<file path="config.mk">
export PLATFORM = asap7
export DESIGN_NAME = pong_game_ctrl
export DESIGN_NICKNAME = d
export VERILOG_FILES = /design/src/rtl/pong_game_ctrl.sv
export SDC_FILE = /design/constraint.sdc
export NUM_CORES = 1
export LEC_CHECK = 0
export BUFFER_PORTS_ARGS = -buffer_cell BUFx2_ASAP7_75t_R
export CAP_MARGIN = 10
export CORE_ASPECT_RATIO = 1.4
export CORE_UTILIZATION = 50
export CORNER = TC
export CTS_CLUSTER_DIAMETER = 25
export DETAILED_ROUTE_END_ITERATION = 16
export GPL_TIMING_DRIVEN = 0
export MAX_ROUTING_LAYER = M5
export PLACE_DENSITY = 0.73
export SYNTH_ARGS = -nofsm -noshare
export SYNTH_HDL_FRONTEND = slang
export SYNTH_SLANG_ARGS = --single-unit
</file>
<file path="constraint.sdc">
# times in ps, capacitances in fF
create_clock -name CLK_50 -period 370 [get_ports CLK_50]
set_input_delay 92.5 -clock CLK_50 [delete_from_list [all_inputs] [get_ports CLK_50]]
set_output_delay 92.5 -clock CLK_50 [all_outputs]
set_load 0.5 [all_outputs]
</file>
<file path="src/rtl/pong_game_ctrl.sv">
// rtl/pong_game_ctrl.sv - Pong game-state controller: ball/paddle motion, scoring, serve/play/game-over sequencing
// Updates once per frame_tick; every output comes straight from a register.
module pong_game_ctrl #(
    parameter int BALL_SIZE    = 5,
    parameter int PADDLE_W     = 10,
    parameter int PADDLE_H     = 120,
    parameter int P1_X         = 20,
    parameter int P2_X         = 610,
    parameter int BALL_SPEED   = 2,
    parameter int PADDLE_SPEED = 4,
    parameter int WIN_SCORE    = 9,
    parameter int SERVE_DELAY  = 60
) (
    input  logic       CLK_50,
    input  logic       RST_N,
    input  logic       frame_tick,
    input  logic       serve,
    input  logic       P1_up,
    input  logic       P1_down,
    input  logic       P2_up,
    input  logic       P2_down,
    output logic [9:0] ball_x,
    output logic [9:0] ball_y,
    output logic [9:0] P1_paddle_y,
    output logic [9:0] P2_paddle_y,
    output logic [3:0] P1_score,
    output logic [3:0] P2_score,
    output logic [2:0] state,
    output logic       game_over
);

    localparam int CW = $clog2(SERVE_DELAY + 1);

    localparam logic [10:0] C_TOP        = 11'd2;
    localparam logic [10:0] C_BALL_Y_MAX = 11'(478 - BALL_SIZE);
    localparam logic [10:0] C_PAD_Y_MAX  = 11'(478 - PADDLE_H);
    localparam logic [10:0] C_P1_FACE    = 11'(P1_X + PADDLE_W);
    localparam logic [10:0] C_P2_FACE    = 11'(P2_X - BALL_SIZE);
    localparam logic [10:0] C_BSPD       = 11'(BALL_SPEED);
    localparam logic [10:0] C_PSPD       = 11'(PADDLE_SPEED);
    localparam logic [10:0] C_BSIZE      = 11'(BALL_SIZE);
    localparam logic [10:0] C_PH         = 11'(PADDLE_H);
    localparam logic [10:0] C_RIGHT_WALL = 11'd637;
    localparam logic [9:0]  C_CX         = 10'd320;
    localparam logic [9:0]  C_CY         = 10'd240;
    localparam logic [9:0]  C_PAD0       = 10'd180;
    localparam logic [3:0]  C_WIN        = 4'(WIN_SCORE);
    localparam logic [CW-1:0] C_CNT_LAST = CW'(SERVE_DELAY - 1);

    typedef enum logic [2:0] {
        S_IDLE       = 3'd0,
        S_SERVE_WAIT = 3'd1,
        S_PLAY       = 3'd2,
        S_POINT      = 3'd3,
        S_GAME_OVER  = 3'd4
    } state_t;

    state_t        r_state, w_next_state;
    logic          r_game_over;
    logic [9:0]    r_ball_x, r_ball_y, r_p1_y, r_p2_y;
    logic [9:0]    w_ball_x_nxt, w_ball_y_nxt, w_p1_y_nxt, w_p2_y_nxt;
    logic          r_dir_x, r_dir_y, w_dir_x_nxt, w_dir_y_nxt;
    logic [3:0]    r_p1_score, r_p2_score, w_p1_score_nxt, w_p2_score_nxt;
    logic [CW-1:0] r_cnt, w_cnt_nxt;
    logic          r_point_p2, w_point_p2_nxt;

    logic [10:0]   w_bx, w_by, w_p1, w_p2;
    logic          w_ov1, w_ov2, w_hit_l, w_hit_r, w_miss_l, w_miss_r;
    logic [3:0]    w_scorer, w_score_inc;
    logic          w_win;

    // Clamped paddle step; compares before subtracting so the row never wraps.
    function automatic logic [9:0] f_paddle(input logic [9:0] py, input logic up, input logic dn);
        logic [10:0] w_py;
        w_py     = {1'b0, py};
        f_paddle = py;
        if (up && !dn)
            f_paddle = (w_py <= C_TOP + C_PSPD) ? 10'(C_TOP) : 10'(w_py - C_PSPD);
        else if (dn && !up)
            f_paddle = (w_py + C_PSPD >= C_PAD_Y_MAX) ? 10'(C_PAD_Y_MAX) : 10'(w_py + C_PSPD);
    endfunction

    assign w_bx = {1'b0, r_ball_x};
    assign w_by = {1'b0, r_ball_y};
    assign w_p1 = {1'b0, r_p1_y};
    assign w_p2 = {1'b0, r_p2_y};

    assign w_ov1    = (w_by + C_BSIZE > w_p1) && (w_by < w_p1 + C_PH);
    assign w_ov2    = (w_by + C_BSIZE > w_p2) && (w_by < w_p2 + C_PH);
    assign w_hit_l  = !r_dir_x && (w_bx >= C_P1_FACE) && (w_bx <= C_P1_FACE + C_BSPD) && w_ov1;
    assign w_miss_l = !r_dir_x && !w_hit_l && (w_bx <= C_TOP + C_BSPD);
    assign w_hit_r  = r_dir_x && (w_bx <= C_P2_FACE) && (w_bx + C_BSPD >= C_P2_FACE) && w_ov2;
    assign w_miss_r = r_dir_x && !w_hit_r && (w_bx + C_BSIZE + C_BSPD >= C_RIGHT_WALL);

    assign w_scorer    = r_point_p2 ? r_p2_score : r_p1_score;
    assign w_score_inc = (w_scorer >= C_WIN) ? C_WIN : w_scorer + 4'd1;
    assign w_win       = (w_score_inc == C_WIN);

    always_ff @(posedge CLK_50 or negedge RST_N) begin
        if (!RST_N) begin
            r_state     <= S_IDLE;
            r_game_over <= 1'b0;
        end else begin
            r_state     <= w_next_state;
            r_game_over <= (w_next_state == S_GAME_OVER);
        end
    end

    always_comb begin
        w_next_state = r_state;
        case (r_state)
            S_IDLE:       if (serve) w_next_state = S_SERVE_WAIT;
            S_SERVE_WAIT: if (frame_tick && r_cnt == C_CNT_LAST) w_next_state = S_PLAY;
            S_PLAY:       if (frame_tick && (w_miss_l || w_miss_r)) w_next_state = S_POINT;
            S_POINT:      w_next_state = w_win ? S_GAME_OVER : S_SERVE_WAIT;
            S_GAME_OVER:  if (serve) w_next_state = S_SERVE_WAIT;
            default:      w_next_state = S_IDLE;
        endcase
    end

    always_comb begin
        w_ball_x_nxt   = r_ball_x;
        w_ball_y_nxt   = r_ball_y;
        w_dir_x_nxt    = r_dir_x;
        w_dir_y_nxt    = r_dir_y;
        w_p1_y_nxt     = r_p1_y;
        w_p2_y_nxt     = r_p2_y;
        w_p1_score_nxt = r_p1_score;
        w_p2_score_nxt = r_p2_score;
        w_cnt_nxt      = r_cnt;
        w_point_p2_nxt = r_point_p2;
        case (r_state)
            S_IDLE: if (serve) w_cnt_nxt = '0;
            S_SERVE_WAIT: if (frame_tick) begin
                w_p1_y_nxt = f_paddle(r_p1_y, P1_up, P1_down);
                w_p2_y_nxt = f_paddle(r_p2_y, P2_up, P2_down);
                w_cnt_nxt  = (r_cnt == C_CNT_LAST) ? '0 : r_cnt + 1'b1;
            end
            S_PLAY: if (frame_tick) begin
                w_p1_y_nxt = f_paddle(r_p1_y, P1_up, P1_down);
                w_p2_y_nxt = f_paddle(r_p2_y, P2_up, P2_down);
                if (r_dir_y) begin
                    if (w_by + C_BSPD >= C_BALL_Y_MAX) begin
                        w_ball_y_nxt = 10'(C_BALL_Y_MAX);
                        w_dir_y_nxt  = 1'b0;
                    end else begin
                        w_ball_y_nxt = 10'(w_by + C_BSPD);
                    end
                end else begin
                    if (w_by <= C_TOP + C_BSPD) begin
                        w_ball_y_nxt = 10'(C_TOP);
                        w_dir_y_nxt  = 1'b1;
                    end else begin
                        w_ball_y_nxt = 10'(w_by - C_BSPD);
                    end
                end
                // On a miss x stays put; POINT recentres the ball next cycle.
                if (w_hit_l) begin
                    w_ball_x_nxt = 10'(C_P1_FACE);
                    w_dir_x_nxt  = 1'b1;
                end else if (w_hit_r) begin
                    w_ball_x_nxt = 10'(C_P2_FACE);
                    w_dir_x_nxt  = 1'b0;
                end else if (w_miss_l) begin
                    w_point_p2_nxt = 1'b1;
                end else if (w_miss_r) begin
                    w_point_p2_nxt = 1'b0;
                end else begin
                    w_ball_x_nxt = r_dir_x ? 10'(w_bx + C_BSPD) : 10'(w_bx - C_BSPD);
                end
            end
            S_POINT: begin
                if (r_point_p2) w_p2_score_nxt = w_score_inc;
                else            w_p1_score_nxt = w_score_inc;
                if (!w_win) begin
                    w_ball_x_nxt = C_CX;
                    w_ball_y_nxt = C_CY;
                    w_dir_x_nxt  = !r_point_p2;
                    w_cnt_nxt    = '0;
                end
            end
            S_GAME_OVER: if (serve) begin
                w_p1_score_nxt = 4'd0;
                w_p2_score_nxt = 4'd0;
                w_ball_x_nxt   = C_CX;
                w_ball_y_nxt   = C_CY;
                w_cnt_nxt      = '0;
            end
            default: ;
        endcase
    end

    always_ff @(posedge CLK_50 or negedge RST_N) begin
        if (!RST_N) begin
            r_ball_x   <= C_CX;
            r_ball_y   <= C_CY;
            r_dir_x    <= 1'b1;
            r_dir_y    <= 1'b1;
            r_p1_y     <= C_PAD0;
            r_p2_y     <= C_PAD0;
            r_p1_score <= 4'd0;
            r_p2_score <= 4'd0;
            r_cnt      <= '0;
            r_point_p2 <= 1'b0;
        end else begin
            r_ball_x   <= w_ball_x_nxt;
            r_ball_y   <= w_ball_y_nxt;
            r_dir_x    <= w_dir_x_nxt;
            r_dir_y    <= w_dir_y_nxt;
            r_p1_y     <= w_p1_y_nxt;
            r_p2_y     <= w_p2_y_nxt;
            r_p1_score <= w_p1_score_nxt;
            r_p2_score <= w_p2_score_nxt;
            r_cnt      <= w_cnt_nxt;
            r_point_p2 <= w_point_p2_nxt;
        end
    end

    assign ball_x      = r_ball_x;
    assign ball_y      = r_ball_y;
    assign P1_paddle_y = r_p1_y;
    assign P2_paddle_y = r_p2_y;
    assign P1_score    = r_p1_score;
    assign P2_score    = r_p2_score;
    assign state       = r_state;
    assign game_over   = r_game_over;

endmodule

</file>
<file path="asap7_excerpts/config.mk">
# Excerpt of asap7/config.mk
# The design's config.mk overrides what is set with ?=.
export DONT_USE_CELLS          = *x1p*_ASAP7* *xp*_ASAP7*
export DONT_USE_CELLS          += SDF* ICG*
export PLACE_DENSITY ?= 0.60
export MIN_ROUTING_LAYER       ?= M2
export MIN_CLK_ROUTING_LAYER   ?= M4
export MAX_ROUTING_LAYER       ?= M7
</file>
<file path="asap7_excerpts/tech.lef">
# Excerpt of asap7/lef/asap7_tech_1x_201209.lef
LAYER M2
  TYPE ROUTING ;
  DIRECTION HORIZONTAL ;
  WIDTH 0.018 ;
  PITCH 0.045 0.036 ;
END M2
LAYER M3
  TYPE ROUTING ;
  DIRECTION VERTICAL ;
  PITCH 0.036 ;
  WIDTH 0.018 ;
END M3
LAYER M4
  TYPE ROUTING ;
  DIRECTION HORIZONTAL ;
  PITCH 0.048 ;
  WIDTH 0.024 ;
END M4
LAYER M5
  TYPE ROUTING ;
  DIRECTION VERTICAL ;
  PITCH 0.048 ;
  WIDTH 0.024 ;
END M5
LAYER M6
  TYPE ROUTING ;
  DIRECTION HORIZONTAL ;
  PITCH 0.064 ;
  WIDTH 0.032 ;
END M6
LAYER M7
  TYPE ROUTING ;
  DIRECTION VERTICAL ;
  PITCH 0.064 ;
  WIDTH 0.032 ;
  TYPE ROUTING ;
  DIRECTION VERTICAL ;
END M7
# Excerpt of asap7/lef/asap7sc7p5t_28_R_1x_220121a.lef
SITE asap7sc7p5t
  CLASS CORE ;
  SIZE 0.054 BY 0.270 ;
END asap7sc7p5t
</file>
<file path="asap7_excerpts/setRC.tcl">
# Excerpt of asap7/setRC.tcl
# kohm/um and fF/um, for estimates until the routed wires are extracted.
set_layer_rc -layer M2 -resistance 4.62311E-02 -capacitance 1.84542E-01
set_layer_rc -layer M3 -resistance 3.63251E-02 -capacitance 1.53955E-01
set_layer_rc -layer M4 -resistance 2.03083E-02 -capacitance 1.89434E-01
set_layer_rc -layer M5 -resistance 1.93005E-02 -capacitance 1.71593E-01
set_layer_rc -layer M6 -resistance 1.18619E-02 -capacitance 1.76146E-01
set_layer_rc -layer M7 -resistance 1.25311E-02 -capacitance 1.47030E-01
set_wire_rc -signal -resistance 3.23151E-02 -capacitance 1.73323E-01
set_wire_rc -clock -resistance 5.13971E-02 -capacitance 1.44549E-01
</file>
<file path="asap7_excerpts/cells.lib">
/* Excerpt of the cell library that the flow read, with its values unchanged. Cells: for some kinds
   of gate, the type with the most total area after synthesis (run 1). Some cells of the worst setup
   path after layout (run 1) are included. Some of that path's arcs have their delay table, in full.
   Where several tables fit an arc's edges, the slowest sets its delay; tables that set no delay on
   this path are left out. The other tables are samples, cut to their first index points. All files
   have the units and conditions of the first. Other cells, attributes and tables are omitted. */
/* asap7/lib/NLDM/asap7sc7p5t_AO_RVT_TT_nldm_211120.lib.gz */
library (asap7sc7p5t_AO_RVT_TT_nldm_211120) {
  delay_model : table_lookup;
  capacitive_load_unit (1,ff);
  leakage_power_unit : "1pW";
  time_unit : "1ps";
  voltage_unit : "1V";
  nom_temperature : 25;
  nom_voltage : 0.7;
  operating_conditions (PVT_0P7V_25C) {
    process : 1;
    temperature : 25;
    voltage : 0.7;
  }
  power_lut_template (power_template_7x7_x1) {
    variable_1 : input_transition_time;
    variable_2 : total_output_net_capacitance;
  }
  cell (AO21x1_ASAP7_75t_R) {
    area : 0.08748;
    leakage_power () {
      value : 121.333;
    }
    pin (Y) {
      direction : output;
      function : "(A1 * A2) + (B)";
      internal_power () {
        related_pin : "B";
        when : "(!A1 * !A2)";
        rise_power (power_template_7x7_x1) {
          index_1 ("5, 10, 20");
          index_2 ("0.72, 1.44");
          values ( \
            "0.101072, 0.105126", \
            "0.096912, 0.100737", \
            "0.092836, 0.0960597" \
          );
        }
      }
    }
    pin (A1) {
      direction : input;
      capacitance : 0.556025;
      rise_capacitance : 0.556025;
      fall_capacitance : 0.547479;
    }
    pin (A2) {
      direction : input;
      capacitance : 0.57002;
      rise_capacitance : 0.57002;
      fall_capacitance : 0.56961;
    }
    pin (B) {
      direction : input;
      capacitance : 0.570737;
      rise_capacitance : 0.56451;
      fall_capacitance : 0.570737;
    }
  }
}
/* asap7/lib/NLDM/asap7sc7p5t_INVBUF_RVT_TT_nldm_220122.lib.gz */
library (asap7sc7p5t_INVBUF_RVT_TT_nldm_211120) {
  lu_table_template (delay_template_7x7_x1) {
    variable_1 : input_net_transition;
    variable_2 : total_output_net_capacitance;
  }
  cell (BUFx2_ASAP7_75t_R) {
    area : 0.0729;
    leakage_power () {
      value : 136.426;
    }
    pin (Y) {
      direction : output;
      function : "A";
    }
    pin (A) {
      direction : input;
      capacitance : 0.534279;
      rise_capacitance : 0.534279;
      fall_capacitance : 0.53423;
    }
  }
  cell (BUFx6f_ASAP7_75t_R) {
    area : 0.1458;
    pin (Y) {
      direction : output;
      function : "A";
      timing () {
        related_pin : "A";
        timing_sense : positive_unate;
        timing_type : combinational;
        cell_fall (delay_template_7x7_x1) {
          index_1 ("5, 10, 20, 40, 80, 160, 320");
          index_2 ("2.88, 5.76, 11.52, 23.04, 46.08, 92.16, 184.32");
          values ( \
            "15.8558, 18.1043, 21.8641, 28.5753, 41.4033, 66.7055, 117.228", \
            "17.6858, 19.9362, 23.7036, 30.4251, 43.2495, 68.5685, 119.083", \
            "21.2604, 23.4789, 27.2467, 33.9522, 46.7578, 72.028, 122.543", \
            "27.2737, 29.6023, 33.501, 40.2615, 53.0502, 78.4474, 128.971", \
            "35.5785, 38.1133, 42.1747, 49.1103, 61.9839, 87.2891, 137.748", \
            "46.8189, 49.6562, 54.0969, 61.3466, 74.2953, 99.6163, 150.213", \
            "62.2754, 65.5446, 70.569, 78.3292, 91.6669, 116.761, 167" \
          );
        }
      }
    }
    pin (A) {
      direction : input;
      capacitance : 1.20287;
      rise_capacitance : 1.20169;
      fall_capacitance : 1.20287;
    }
  }
}
/* asap7/lib/NLDM/asap7sc7p5t_OA_RVT_TT_nldm_211120.lib.gz */
library (asap7sc7p5t_OA_RVT_TT_nldm_211120) {
  lu_table_template (delay_template_7x7_x1) {
    variable_1 : input_net_transition;
    variable_2 : total_output_net_capacitance;
  }
  cell (OA21x2_ASAP7_75t_R) {
    area : 0.10206;
    pin (Y) {
      direction : output;
      function : "(A1 * B) + (A2 * B)";
      timing () {
        related_pin : "B";
        timing_sense : positive_unate;
        timing_type : combinational;
        when : "(A1 * !A2)";
        cell_fall (delay_template_7x7_x1) {
          index_1 ("5, 10, 20, 40, 80, 160, 320");
          index_2 ("1.44, 2.88, 5.76, 11.52, 23.04, 46.08, 92.16");
          values ( \
            "16.9089, 19.8966, 25.0504, 34.6623, 53.4749, 90.9577, 165.795", \
            "18.7101, 21.695, 26.8477, 36.534, 55.3382, 92.8392, 167.642", \
            "22.3075, 25.2924, 30.4652, 40.0904, 58.9273, 96.4172, 171.268", \
            "28.3945, 31.4929, 36.7573, 46.3906, 65.257, 102.726, 177.593", \
            "36.7889, 40.1235, 45.6043, 55.4034, 74.2957, 111.751, 186.578", \
            "48.1863, 51.918, 57.7729, 67.7989, 86.6876, 124.128, 198.964", \
            "63.6884, 67.9923, 74.4557, 84.8882, 103.901, 141.344, 216.153" \
          );
        }
      }
    }
    pin (A1) {
      direction : input;
      capacitance : 0.554684;
      rise_capacitance : 0.547145;
      fall_capacitance : 0.554684;
    }
    pin (A2) {
      direction : input;
      capacitance : 0.584891;
      rise_capacitance : 0.583924;
      fall_capacitance : 0.584891;
    }
    pin (B) {
      direction : input;
      capacitance : 0.572654;
      rise_capacitance : 0.572654;
      fall_capacitance : 0.565111;
    }
  }
}
/* asap7/lib/NLDM/asap7sc7p5t_SEQ_RVT_TT_nldm_220123.lib */
library (asap7sc7p5t_SEQ_RVT_TT_nldm_220123) {
  power_lut_template (passive_power_template_7x1) {
    variable_1 : input_transition_time;
  }
  cell (DFFASRHQNx1_ASAP7_75t_R) {
    area : 0.37908;
    leakage_power () {
      value : 288.555;
    }
    pin (QN) {
      direction : output;
      function : "IQN";
    }
    pin (CLK) {
      direction : input;
      capacitance : 0.462899;
      rise_capacitance : 0.462899;
      fall_capacitance : 0.461096;
      internal_power () {
        when : "(!D * !RESETN * !SETN * !QN)";
        rise_power (passive_power_template_7x1) {
          index_1 ("5, 10");
          values ( \
            "0.267014, 0.264108" \
          );
        }
      }
    }
    pin (D) {
      direction : input;
      capacitance : 0.561679;
      rise_capacitance : 0.561679;
      fall_capacitance : 0.558755;
    }
    pin (RESETN) {
      direction : input;
      capacitance : 0.73979;
      rise_capacitance : 0.73979;
      fall_capacitance : 0.737324;
    }
    pin (SETN) {
      direction : input;
      capacitance : 1.07945;
      rise_capacitance : 1.07724;
      fall_capacitance : 1.07945;
    }
    ff (IQN,IQNN) {
      clear : "!SETN";
      clocked_on : "CLK";
      next_state : "!D";
      preset : "!RESETN";
    }
  }
}
/* asap7/lib/NLDM/asap7sc7p5t_SIMPLE_RVT_TT_nldm_211120.lib.gz */
library (asap7sc7p5t_SIMPLE_RVT_TT_nldm_211120) {
  lu_table_template (delay_template_7x7_x1) {
    variable_1 : input_net_transition;
    variable_2 : total_output_net_capacitance;
  }
  cell (OR5x1_ASAP7_75t_R) {
    area : 0.11664;
    pin (Y) {
      direction : output;
      function : "(A) + (B) + (C) + (D) + (E)";
      timing () {
        related_pin : "D";
        timing_sense : positive_unate;
        timing_type : combinational;
        cell_fall (delay_template_7x7_x1) {
          index_1 ("5, 10, 20, 40, 80, 160, 320");
          index_2 ("0.72, 1.44, 2.88, 5.76, 11.52, 23.04, 46.08");
          values ( \
            "44.6908, 49.2115, 56.4954, 68.3549, 88.8618, 127.063, 201.907", \
            "45.8259, 50.3696, 57.6235, 69.4994, 90.048, 128.197, 203.048", \
            "47.8468, 52.3726, 59.6515, 71.5095, 92.0576, 130.219, 205.047", \
            "51.3961, 55.9351, 63.1926, 75.0521, 95.6129, 133.757, 208.621", \
            "56.8545, 61.5112, 68.937, 80.9289, 101.544, 139.736, 214.59", \
            "64.6444, 69.4907, 77.1637, 89.4684, 110.467, 149.096, 224.027", \
            "76.0607, 81.3462, 89.5397, 102.439, 123.923, 162.694, 238.036" \
          );
        }
      }
    }
    pin (A) {
      direction : input;
      capacitance : 0.516661;
      rise_capacitance : 0.516661;
      fall_capacitance : 0.515297;
    }
    pin (B) {
      direction : input;
      capacitance : 0.469667;
      rise_capacitance : 0.458156;
      fall_capacitance : 0.469667;
    }
    pin (C) {
      direction : input;
      capacitance : 0.468006;
      rise_capacitance : 0.456165;
      fall_capacitance : 0.468006;
    }
    pin (D) {
      direction : input;
      capacitance : 0.468636;
      rise_capacitance : 0.457041;
      fall_capacitance : 0.468636;
    }
    pin (E) {
      direction : input;
      capacitance : 0.505944;
      rise_capacitance : 0.493509;
      fall_capacitance : 0.505944;
    }
  }
  cell (XNOR2x2_ASAP7_75t_R) {
    area : 0.16038;
    leakage_power () {
      value : 236.537;
    }
    pin (Y) {
      direction : output;
      function : "(A * B) + (!A * !B)";
    }
    pin (A) {
      direction : input;
      capacitance : 0.972655;
      rise_capacitance : 0.968393;
      fall_capacitance : 0.972655;
    }
    pin (B) {
      direction : input;
      capacitance : 0.940348;
      rise_capacitance : 0.940348;
      fall_capacitance : 0.83577;
    }
  }
}
</file>
== Use of the excerpt's cells after synthesis (run 1) ==
Instances and area
  DFFASRHQNx1: number 58, area 21.987 um^2
  AO21x1: number 83, area 7.261 um^2
  XNOR2x2: number 28, area 4.491 um^2
  BUFx2: number 54, area 3.937 um^2
  OA21x2: number 33, area 3.368 um^2
  OR5x1: number 6, area 0.700 um^2
  BUFx6f: number 2, area 0.292 um^2
  types not in the excerpt (36): number 466, area 45.446 um^2
  all cells: number 730, area 87.480 um^2

== Slew, load and delay along the final worst setup path (run 1) ==
Loads are pin plus wire capacitance. Wire resistance can move a delay away from a plain table lookup.
Launch
  kind: flip-flop to flip-flop
  launch clock arrival: 63.1 ps
Arcs
  DFFASRHQNx1: pins CLK to QN, transitions rise to fall, input wire delay 0.0 ps, input slew 22.1 ps, fanout 3, load 2.45 fF, arc delay 70.0 ps, output arrival 133.1 ps
  OR4x1: pins B to Y, transitions fall to fall, input wire delay 0.4 ps, input slew 35.8 ps, fanout 1, load 1.41 fF, arc delay 45.0 ps, output arrival 178.5 ps
  BUFx6f: pins A to Y, transitions fall to fall, input wire delay 0.1 ps, input slew 19.2 ps, fanout 8, load 6.61 fF, arc delay 23.2 ps, output arrival 201.8 ps
  OR3x1: pins B to Y, transitions fall to fall, input wire delay 0.9 ps, input slew 13.4 ps, fanout 2, load 1.89 fF, arc delay 34.7 ps, output arrival 237.5 ps
  OA21x2: pins B to Y, transitions fall to fall, input wire delay 0.3 ps, input slew 20.5 ps, fanout 1, load 0.58 fF, arc delay 20.7 ps, output arrival 258.4 ps
  OR5x1: pins C to Y, transitions fall to fall, input wire delay 0.0 ps, input slew 8.4 ps, fanout 2, load 1.62 fF, arc delay 49.2 ps, output arrival 307.6 ps
  OR5x1: pins D to Y, transitions fall to fall, input wire delay 0.1 ps, input slew 23.1 ps, fanout 1, load 0.73 fF, arc delay 48.4 ps, output arrival 356.2 ps
  OA211x2: pins B to Y, transitions fall to fall, input wire delay 0.1 ps, input slew 15.9 ps, fanout 1, load 1.77 fF, arc delay 39.6 ps, output arrival 395.9 ps
  AOI22x1: pins B1 to Y, transitions fall to rise, input wire delay 0.3 ps, input slew 16.7 ps, fanout 3, load 2.37 fF, arc delay 22.2 ps, output arrival 418.4 ps
  AO33x2: pins B3 to Y, transitions rise to rise, input wire delay 0.2 ps, input slew 31.4 ps, fanout 1, load 0.63 fF, arc delay 31.7 ps, output arrival 450.3 ps
  AO21x2: pins B to Y, transitions rise to rise, input wire delay 0.0 ps, input slew 13.0 ps, fanout 1, load 0.80 fF, arc delay 16.9 ps, output arrival 467.3 ps
End of the path
  arrival time: 467.4 ps
  data required time: 416.9 ps
  setup slack: -50.4 ps

==> flow_summary.toml, run 1 <==
[status]
status = "finished, violations left"
violations = "negative setup slack"

[floorplan]
rows = 57
start_util = 0.511
die_y_um = 17.7
pin_count = 60
dieArea_um2 = 233
core_area_um2 = 171
die_x_um = 13.2

[route]
finalWirelength_um = 2190
first_iter_violations = 179
drc = 0
drtAntennaViolNets = 0
dr.pass1.iters = 4
via_per_inst = 7.57
vias = 7650
wl_per_cell_um = 2.17

[synth]
synth_top_flop_cell = "DFFASRHQNx1"
synthTopCellsByArea = "DFFASRHQNx1 (25%), AO21x1 (8.3%), XNOR2x2 (5.1%), BUFx2 (4.5%), AND2x2 (3.9%)"
synth_area_leader_cell = "DFFASRHQNx1"
ys_ff_latch = 58
syn_area_um2 = 87.5
avgSynthCellArea_um2 = 0.120
yosysUniqueCellTypes = 43
yosysTopAreaCellShare = 0.251
yosysSeqAreaShare = 0.251
synth_warnings = 1
syn_inst = 730
async_flop_share = 1.00

[timing]
period_minus_slack_ps = 420
relSlewSlack = 0.713
grt_setup_unrepaired = "true"
skew_ps = 3.82
layout_worst_path_cycle_share = 1.14
final_max_slew_viol_count = 0
setup_violations = 6
worst_slack_ps = -50.4
finalHoldViolCount = 0
hold_slack_ps = 24.9
max_freq_mhz = 2380
worstMarginPinSlew_ps = 91.9

[power]
power.total_uw = 944
pwr-share-clk = 0.177
p_switching_uw = 389
switching_share = 0.412
p_comb_frac = 0.588
ir_worst_vdd_mv = 3.62
p_per_area_mw_per_mm2 = 9040
p_int_uw = 555
leakagePower_uw = 0.0952
power_frac_seq = 0.235

[placed_design]
gp_congestion = 0.688
place_hpwl_um = 1640
numPortBuffers = 57
place_inst = 959
placed_area_um2 = 97.5

[min_path]
hold_class = "in2async"

[global_routing]
grt_use_total = 0.150
grt_first_pass_wirelength_um = 3480
grt_pass1_vias = 7054
grt_max_degree = 59
overflow = 0

[worst_setup_path]
crit_type = "reg2reg"
cp_max_fo = 8
endpoint_kind = "flip-flop"
required_ps = 417
worst_ep_arrival_time_ps = 467
start_kind = "flip-flop"

[clock_tree]
clock_latency_ps = 64
cts_tree = "done"
cts_buffers = 9
htree_num_levels = 3
cts.path.max_buffers = 2
path_clk_slew_ps = 22
clock_sinks = 58
clock-root-buffer = "BUFx4"

[final_layout]
insertedDiodeCount = 0
final_cells = 1010
fill_cells = 926
areaGrowthSynthToFinish_pct = 19.3
nets = 899
layout-drive-gt1-share = 0.378
fin_area_um2 = 104

[run]
max-cap-violations = 0
registers in the layout, indices dropped and copies added (netlist names):
register / count
r_cnt: 6
P1_score: 4
state: 2
ball_x: 10
P2_paddle_y: 9
game_over: 1
r_dir_y: 1
ball_y: 10
P2_score: 4
P1_paddle_y: 9
r_point_p2: 1
r_dir_x: 1
placed cells by master (no fill, tap or decap), types with 3 or more instances in the layout:
master	instances
AO21x1	83
TIEHIx1	58
AND3x1	32
OA21x2	33
OR2x2	19
OR4x1	14
OR5x1	6
AOI211x1	9
OAI21x1	13
NAND2x1	33
OAI22x1	3
BUFx6f	12
AOI21x1	28
AO22x1	11
AO221x1	12
XNOR2x2	28
AND2x2	38
BUFx4	9
MAJx2	4
INVx2	3
AOI22x1	12
AO32x1	21
BUFx10	3
AND5x1	4
OR3x1	29
BUFx3	33
AND4x1	16
DFFASRHQNx1	58
NOR2x1	36
INVx1	72
OA211x2	21
XOR2x2	8
BUFx2	102
OA22x2	4
cell type report:
cell class                      count  area (um^2)  area share
Tie cell                           60         2.62      0.0251
Inverter                           76         3.40      0.0325
Clock buffer                       14         1.78      0.0170
Buffer                             57         5.10      0.0489
Sequential cell                    58         22.0       0.211
Multi-Input combinational cell    536         58.0       0.555
Clock inverter                      2        0.175     0.00168
Tap cell                          114         3.32      0.0318
Timing Repair Buffer               93         8.06      0.0772
synth_stat cells (16+ instances only):
cell type     n
AO32x1       21
OR3x1        29
NAND2x1      33
AND2x2       39
AOI21x1      28
OA211x2      21
NOR2x1       37
XNOR2x2      28
AND4x1       16
INVx1        73
DFFASRHQNx1  58
AND3x1       33
BUFx2        54
AO21x1       83
OA21x2       33
OR2x2        19
power by group through the flow:
stage	logic, uW	registers, uW	clock network [uW]
final	555	222	167
after global routing	577	224	174
after detailed placement	535	226	0
after CTS	542	222	169
after global placement	529	225	0
after floorplan	452	221	0
path summary, 6_finish.rpt:
kind / endpoint / depth (start not counted) / slack, ps / from
worst max-delay path: ball_x[0]$_DFFE_PN0P_ / 10 / -50 / ball_y[4]$_DFFE_PN1P_
worst min-delay path: ball_x[7]$_DFFE_PN0P_ / 1 / 25 / RST_N
worst max register to register: ball_x[0]$_DFFE_PN0P_ / 10 / -50 / ball_y[4]$_DFFE_PN1P_
worst min register to register: P1_paddle_y[1]$_DFFE_PN0P_ / 1 / 60 / P1_paddle_y[1]$_DFFE_PN0P_
max in group asynchronous: P1_paddle_y[2]$_DFFE_PN1P_ / 2 / 264 / RST_N
min in group CLK_50: game_over$_DFF_PN0_ / 2 / 46 / serve
what timing repair did:
| action | CTS | global route |
|---|---|---|
| endpoints found under the hold margin | 0 | 0 |
| pin swaps | 21 | 10 |
| setup buffers | 29 | 5 |
| hold buffers | 0 | 0 |
| setup endpoints to repair | 13 | 13 |
| resized for setup | 22 | 13 |
logic make-up after synthesis:
group / Yosys count / synth area share
compound gates: 260 / 0.338
simple gates: 236 / 0.249
buf+inv: 134 / 0.0888
flops: 58 / 0.251
xor+xnor: 36 / 0.0660
fa+ha+maj: 4 / 0.00600
other cells: 2 / 0.00100
per-layer routing:
metal  vias to the layer above  track usage  wire length, um
M3                         528        0.270             1220
M2                        4187        0.236              722
M5                           0       0.0276               63
M4                          50       0.0184              187
M1                        2885            -                -
M6                           0            -                0
M7                           -            -                0
critical path, stage by stage, from the launching register on:
cell and delay [ps]:
DFFASRHQNx1 70, OR4x1 45, BUFx6f 23, OR3x1 35, OA21x2 21, OR5x1 49, OR5x1 48, OA211x2 40
AOI22x1 22, AO33x2 32, AO21x2 17
metrics by stage:
stage / setup TNS [ps] / utilization / setup WS, ps
5_1_grt: -187 / 0.610 / -57.3
3_5_place_dp: -339 / 0.570 / -74.6
3_3_place_gp: -313 / 0.570 / -72.1
2_1_floorplan: -97.0 / - / -41.5
6_report: -133 / 0.610 / -50.4
4_1_cts: -138 / 0.602 / -61.2
Note: power is estimated with default switching activity, not from simulation.
==> run 2, diff against run 1 <==
--- a/config.mk
+++ b/config.mk
@@ -8,13 +8,13 @@
 export BUFFER_PORTS_ARGS = -buffer_cell BUFx2_ASAP7_75t_R
 export CAP_MARGIN = 10
 export CORE_ASPECT_RATIO = 1.4
-export CORE_UTILIZATION = 50
+export CORE_UTILIZATION = 55
 export CORNER = TC
 export CTS_CLUSTER_DIAMETER = 25
 export DETAILED_ROUTE_END_ITERATION = 16
-export GPL_TIMING_DRIVEN = 0
 export MAX_ROUTING_LAYER = M5
-export PLACE_DENSITY = 0.73
+export PLACE_DENSITY = 0.79
 export SYNTH_ARGS = -nofsm -noshare
 export SYNTH_HDL_FRONTEND = slang
 export SYNTH_SLANG_ARGS = --single-unit
+export TNS_END_PERCENT = 100
==> run 2 against run 1 <==
Net effect:
- largest power group unchanged
- sequential share of layout area is 0.44 points lower
- critical endpoint unchanged
- setup slack better by 15 ps
- flip-flop and latch count stayed put
- first-iteration DRC count is 9.5% higher
- non-clock buffer count is 29 higher
- critical path depth stayed put
- highest routed layer unchanged
- global-route usage is 1.1 points higher
- fmax is 3.6% higher
- the run still ends with negative setup slack unresolved
- power is 5.2% higher
- register-to-register slack better by 15 ps
- clock-buffer cell count is 2 lower
==> flow_summary.toml, run 2 (same netlist as run 1, synthesis figures left out) <==
[floorplan]
dieArea_um2 = 214
core_area_um2 = 154
pin_count = 60
die_y_um = 16.9
rows = 54
die_x_um = 12.7
start_util = 0.567

[timing]
layout_worst_path_cycle_share = 1.10
grt_setup_unrepaired = "true"
max_freq_mhz = 2460
worst_slack_ps = -35.9
relSlewSlack = 0.702
worstMarginPinSlew_ps = 95.5
period_minus_slack_ps = 406
final_max_slew_viol_count = 0
finalHoldViolCount = 0
skew_ps = 4.86
setup_violations = 3

[final_layout]
areaGrowthSynthToFinish_pct = 21.9
fill_cells = 801
layout_common_cells = "BUFx3 (106), AO21x1 (83), INVx1 (73)"
register_area_um2 = 22.0
layout-drive-gt1-share = 0.397
multi_input_area_um2 = 58.0
nets = 929
final_cells = 1033
insertedDiodeCount = 0
fin_area_um2 = 107
post-route-util = 0.691
final_common_cell = "BUFx3"

[clock_tree]
clock_latency_ps = 64
clock_sinks = 58
path_clk_slew_ps = 21
htree_num_levels = 3
cts_buffers = 9
cts.path.max_buffers = 2
ctsHoldBuffers = 0
clock-root-buffer = "BUFx4"
cts_tree = "done"

[power]
ir_worst_vdd_mv = 3.34
power_frac_seq = 0.227
p_comb_frac = 0.618
p_per_area_mw_per_mm2 = 9320
p_switching_uw = 405
power.total_uw = 994
pwr-share-clk = 0.155
p_int_uw = 588
switching_share = 0.408
leakagePower_uw = 0.0990

[worst_setup_path]
crit_chain = "BUFx4f, XOR2x2, AND5x1, AOI211x1, OR5x1, OR4x1, OA21x2, AOI22x1, AO33x2, AO21x2"
required_ps = 415
worst_ep_arrival_time_ps = 451
endpoint_kind = "flip-flop"
crit_type = "reg2reg"
cp_max_fo = 12
cpMaxStageDelayCell = "DFFASRHQNx1"
max_stage_delay_ps = 66
start_kind = "flip-flop"

[placed_design]
numPortBuffers = 57
dpl_worst_slack_ps = -33.9
gp_congestion = 0.752
place_hpwl_um = 1730
placed_area_um2 = 103
place_inst = 1007

[route]
wl_m2_um = 691
drtAntennaViolNets = 0
first_iter_violations = 196
dr_wl_m4_um = 209
wl_per_cell_um = 2.15
via_per_inst = 7.68
drc = 0
wl_m3_um = 1240
finalWirelength_um = 2220
vias = 7938
dr.pass1.iters = 4

[run]
max-cap-violations = 0

[status]
violations = "negative setup slack"
status = "finished, violations left"

[min_path]
hold_class = "in2async"

[global_routing]
grt_first_pass_wirelength_um = 3490
overflow = 0
grt_use_total = 0.161
grt_pass1_vias = 7303
grt_max_degree = 25
-- run 2: worst max-delay path: cells and delay by family, from the launching register on --
family / cells / cell delay, ps
simple gates: 3 / 135
compound gates: 5 / 113
flops: 1 / 66
xor+xnor: 1 / 39
buf+inv: 1 / 34
-- run 2: metal layers --
metal / part of all wire / vias up / GRT usage
M1: - / 2945 / -
M2: 0.31 / 4314 / 0.248
M3: 0.56 / 595 / 0.287
M4: 0.094 / 84 / 0.0209
M5: 0.039 / 0 / 0.0377
M6: 0 / 0 / -
M7: 0 / - / -
-- run 2: power groups by stage --
stage	registers [uW]	logic, uW	clock network [uW]
after global placement	229	583	0
after detailed placement	230	594	0
after CTS	226	596	154
after floorplan	221	452	0
final	226	614	154
after global routing	228	633	160
-- run 2: final timing paths --
kind / startpoint / endpoint / slack, ps / cells after the start
worst max-delay path: ball_y[6]$_DFFE_PN1P_ / ball_x[0]$_DFFE_PN0P_ / -36 / 10
worst min-delay path: RST_N / ball_x[7]$_DFFE_PN0P_ / 28 / 1
worst max register to register: ball_y[6]$_DFFE_PN1P_ / ball_x[0]$_DFFE_PN0P_ / -36 / 10
worst min register to register: P1_paddle_y[1]$_DFFE_PN0P_ / P1_paddle_y[1]$_DFFE_PN0P_ / 60 / 1
max in group asynchronous: RST_N / ball_y[4]$_DFFE_PN1P_ / 230 / 2
min in group CLK_50: serve / game_over$_DFF_PN0_ / 45 / 2
-- run 2: per-stage QoR --
stage | hold slack (ps) | setup TNS (ps)
after global routing | 27.6 | -124
after floorplan | 56.5 | -97.0
after global placement | 60.8 | -72.8
final | 28.4 | -93.4
after detailed placement | 60.2 | -91.0
after CTS | 28.9 | -73.8
-- run 2: what timing repair did --
item                                    CTS  global route
endpoints found under the setup margin    3             9
setup buffers                             6             4
gates resized for setup                   4             5
pin swaps                                18             3
cloned                                    1             0
-- run 2: cell type report --
| type | instances | area share |
|---|---|---|
| Inverter | 76 | 0.0316 |
| Multi-Input combinational cell | 537 | 0.544 |
| Sequential cell | 58 | 0.206 |
| Clock buffer | 12 | 0.0141 |
| Tap cell | 108 | 0.0295 |
| Clock inverter | 3 | 0.00232 |
| Timing Repair Buffer | 179 | 0.147 |
| Tie cell | 60 | 0.0246 |
==> run 3, diff against run 2 <==
--- a/config.mk
+++ b/config.mk
@@ -5,6 +5,7 @@
 export SDC_FILE = /design/constraint.sdc
 export NUM_CORES = 1
 export LEC_CHECK = 0
+export ABC_AREA = 1
 export BUFFER_PORTS_ARGS = -buffer_cell BUFx2_ASAP7_75t_R
 export CAP_MARGIN = 10
 export CORE_ASPECT_RATIO = 1.4
@@ -12,6 +13,7 @@
 export CORNER = TC
 export CTS_CLUSTER_DIAMETER = 25
 export DETAILED_ROUTE_END_ITERATION = 16
+export GPL_TIMING_DRIVEN = 1
 export MAX_ROUTING_LAYER = M5
 export PLACE_DENSITY = 0.79
 export SYNTH_ARGS = -nofsm -noshare
==> run 3 against run 2 <==
Net effect:
- the run now ends clean
- worst hold slack improved by 6.9 ps
- global-route usage fell by 2.1 points
- synthesized area fell by 0.58%
- synthesized cell count rose by 3.2%
- fmax rose by 9.7%
- register-to-register slack improved by 36 ps
- first-iteration DRC count fell by 54%
- utilization fell by 2.2 points
- combinational power rose by 18%
- clock-buffer cell count fell by 3
- sequential power rose by 6%
- largest cell class unchanged
- highest routed layer unchanged
==> flow_summary.toml, run 3 <==
[status]
status = "complete, no violations"

[timing]
period_minus_slack_ps = 370
layout_worst_path_cycle_share = 1.00
worst_slack_ps = 0.147
tns_ps = 0
setup_violations = 0
worstMarginPinSlew_ps = 87.8
finalHoldViolCount = 0
relSlewSlack = 0.726
max_freq_mhz = 2700
skew_ps = 4.33
grt_setup_unrepaired = "true"
final_max_slew_viol_count = 0

[power]
p_comb_frac = 0.657
p_int_uw = 598
ir_worst_vdd_mv = 4.18
pwr-share-clk = 0.125
p_per_area_mw_per_mm2 = 10700
switching_share = 0.458
power_frac_seq = 0.218
leakagePower_uw = 0.0953
p_switching_uw = 506

[worst_setup_path]
reg2reg_from = "ball_y[2]$_DFFE_PN0P_"
required_ps = 416
crit_family = "simple AND/OR/NAND/NOR gates"
endpoint_kind = "flip-flop"
max_stage_delay_ps = 71
start_kind = "flip-flop"
reg2reg_setup_slack_ps = 0.1
worst_ep_arrival_time_ps = 416
cp_max_fo = 5
r2r_end = "r_dir_x$_DFFE_PN1P_"
reg2reg_depth = 14
crit_chain = "OAI21x1, INVx2, NOR2x2, NAND2x2, XOR2x2, OAI21x1, NOR3x1, NAND2x1, NAND2x1, NOR2x2, NOR2x2, AOI21x1, NAND2x1, NAND2x2"
cpMaxStageDelayCell = "DFFASRHQNx1"
crit_buf_inv = 1
crit_type = "reg2reg"

[final_layout]
register_area_um2 = 22.0
layout-drive-gt1-share = 0.330
multi_input_area_um2 = 57.1
final_common_cell = "INVx1"
fill_cells = 883
post-route-util = 0.669
insertedDiodeCount = 0
layout_common_cells = "INVx1 (104), NOR2x1 (96), NAND2x1 (81)"
nets = 933
areaGrowthSynthToFinish_pct = 18.7

[run]
max-cap-violations = 0

[route]
drc = 0
drtAntennaViolNets = 0
dr.pass1.iters = 4
vias = 6795
via_per_inst = 6.55
first_iter_violations = 90
wl_per_cell_um = 1.79
finalWirelength_um = 1860

[synth]
yosysSeqAreaShare = 0.253
yosysUniqueCellTypes = 39
syn_inst = 753
syn_area_um2 = 87.0
synthTopCellsByArea = "DFFASRHQNx1 (25%), NOR2x1 (9.7%), NAND2x1 (8.3%), AO21x1 (6.3%), XOR2x2 (6.3%)"
ys_ff_latch = 58
yosysTopAreaCellShare = 0.253
synth_warnings = 1
synth_common_cells = "INVx1 (107), NOR2x1 (96), NAND2x1 (83), AO21x1 (63), DFFASRHQNx1 (58)"
synth_top_flop_cell = "DFFASRHQNx1"
avgSynthCellArea_um2 = 0.115
synth_area_leader_cell = "DFFASRHQNx1"
yosysMostFrequentCell = "INVx1"
async_flop_share = 1.00

[min_path]
hold_class = "in2async"

[global_routing]
grt_use_total = 0.140
grt_pass1_vias = 6324
overflow = 0
grt_first_pass_wirelength_um = 2980
grt_max_degree = 23

[clock_tree]
htree_num_levels = 3
clock_latency_ps = 64
cts_tree = "done"
path_clk_slew_ps = 24
cts.path.max_buffers = 2
clock-root-buffer = "BUFx4"
cts_buffers = 9
clock_sinks = 58

[floorplan]
dieArea_um2 = 213
start_util = 0.564
die_y_um = 16.9
pin_count = 60
core_area_um2 = 154
die_x_um = 12.6
rows = 54

[placed_design]
dpl_worst_slack_ps = -4.81
numPortBuffers = 57
place_hpwl_um = 1530
gp_congestion = 0.630
## run 3: changes by cell type after synthesis, sizes merged, moves of 17 or more
cell / change
AO21: -21
INV: +44
OAI21: +30
XNOR2: -26
OR2: -18
BUF: -26
XOR2: +29
NOR2: +64
AO32: -17
NAND2: +55
## run 3: cell families after synthesis
logic type	Yosys count	synth area share
AO/OA/AOI/OAI	209	0.262
flip-flops	58	0.253
other	2	0.00101
buffers and inverters	152	0.0924
adder cells (fa/ha/maj)	2	0.00302
XOR/XNOR	39	0.0724
AND/OR/NAND/NOR	291	0.316
## run 3: how the worst max path moves through the flow
stage	slack [ps]	startpoint	depth (start not counted)	endpoint
after floorplan	-8	ball_y[1]$_DFFE_PN0P_	15	r_dir_x$_DFFE_PN1P_
after global placement	1	ball_y[1]$_DFFE_PN0P_	17	r_dir_x$_DFFE_PN1P_
after detailed placement	-5	ball_y[2]$_DFFE_PN0P_	15	r_dir_x$_DFFE_PN1P_
after CTS	0.6	ball_y[2]$_DFFE_PN0P_	15	r_dir_x$_DFFE_PN1P_
after global routing	-12	ball_y[2]$_DFFE_PN0P_	14	r_dir_x$_DFFE_PN1P_
final	0.1	ball_y[2]$_DFFE_PN0P_	14	r_dir_x$_DFFE_PN1P_
## run 3: power groups by stage
stage               Clock (uW)  Sequential (uW)  Combinational (uW)
floorplan                    0              231                 601
global placement             0              248                 697
detailed placement           0              249                 702
CTS                        140              244                 704
global route               145              244                 764
finish                     138              240                 725
## run 3: final cells by class
cell class / count / share of cell area
clock inverters: 7 / 0.00635
multi-input cells: 541 / 0.553
inverters: 120 / 0.0531
repair buffers: 135 / 0.110
clock buffers: 9 / 0.00890
flip-flops and latches: 58 / 0.213
well taps: 108 / 0.0305
tie cells: 60 / 0.0254
## run 3: through the flow
step | hold slack, ps | power, uW | area, um^2 | std cells
final | 35.3 | 1100 | 103 | 1038
after CTS | 35.3 | 1090 | 102 | 1028
after global placement | 58.3 | 945 | 99.5 | 1001
after detailed placement | 59.2 | 951 | 99.5 | 1001
after floorplan | 56.9 | 832 | 89.5 | 811
after global routing | 35.0 | 1150 | 103 | 1038
## run 3: worst register-to-register path: stages (launching register included)
cell         delay [ps]
DFFASRHQNx1          71
OAI21x1              33
INVx2                22
NOR2x2               19
NAND2x2              18
XOR2x2               33
OAI21x1              19
NOR3x1               27
NAND2x1              19
NAND2x1              15
NOR2x2               21
NOR2x2               18
AOI21x1              14
NAND2x1              15
NAND2x2              11
## run 3: timing repair
action / 4_1_cts / 5_1_grt
pin swaps: 12 / 9
gates resized for setup: 2 / 4
endpoints found under the setup margin: 2 / 4
setup buffers: 11 / 10
hold buffers: 0 / 0
hold endpoints to repair: 0 / 0
## run 3: layer usage
layer / wire length, um / track usage
M7: 0 / -
M5: 42 / 0.0224
M3: 1070 / 0.260
M6: 0 / -
M2: 604 / 0.213
M4: 139 / 0.0173
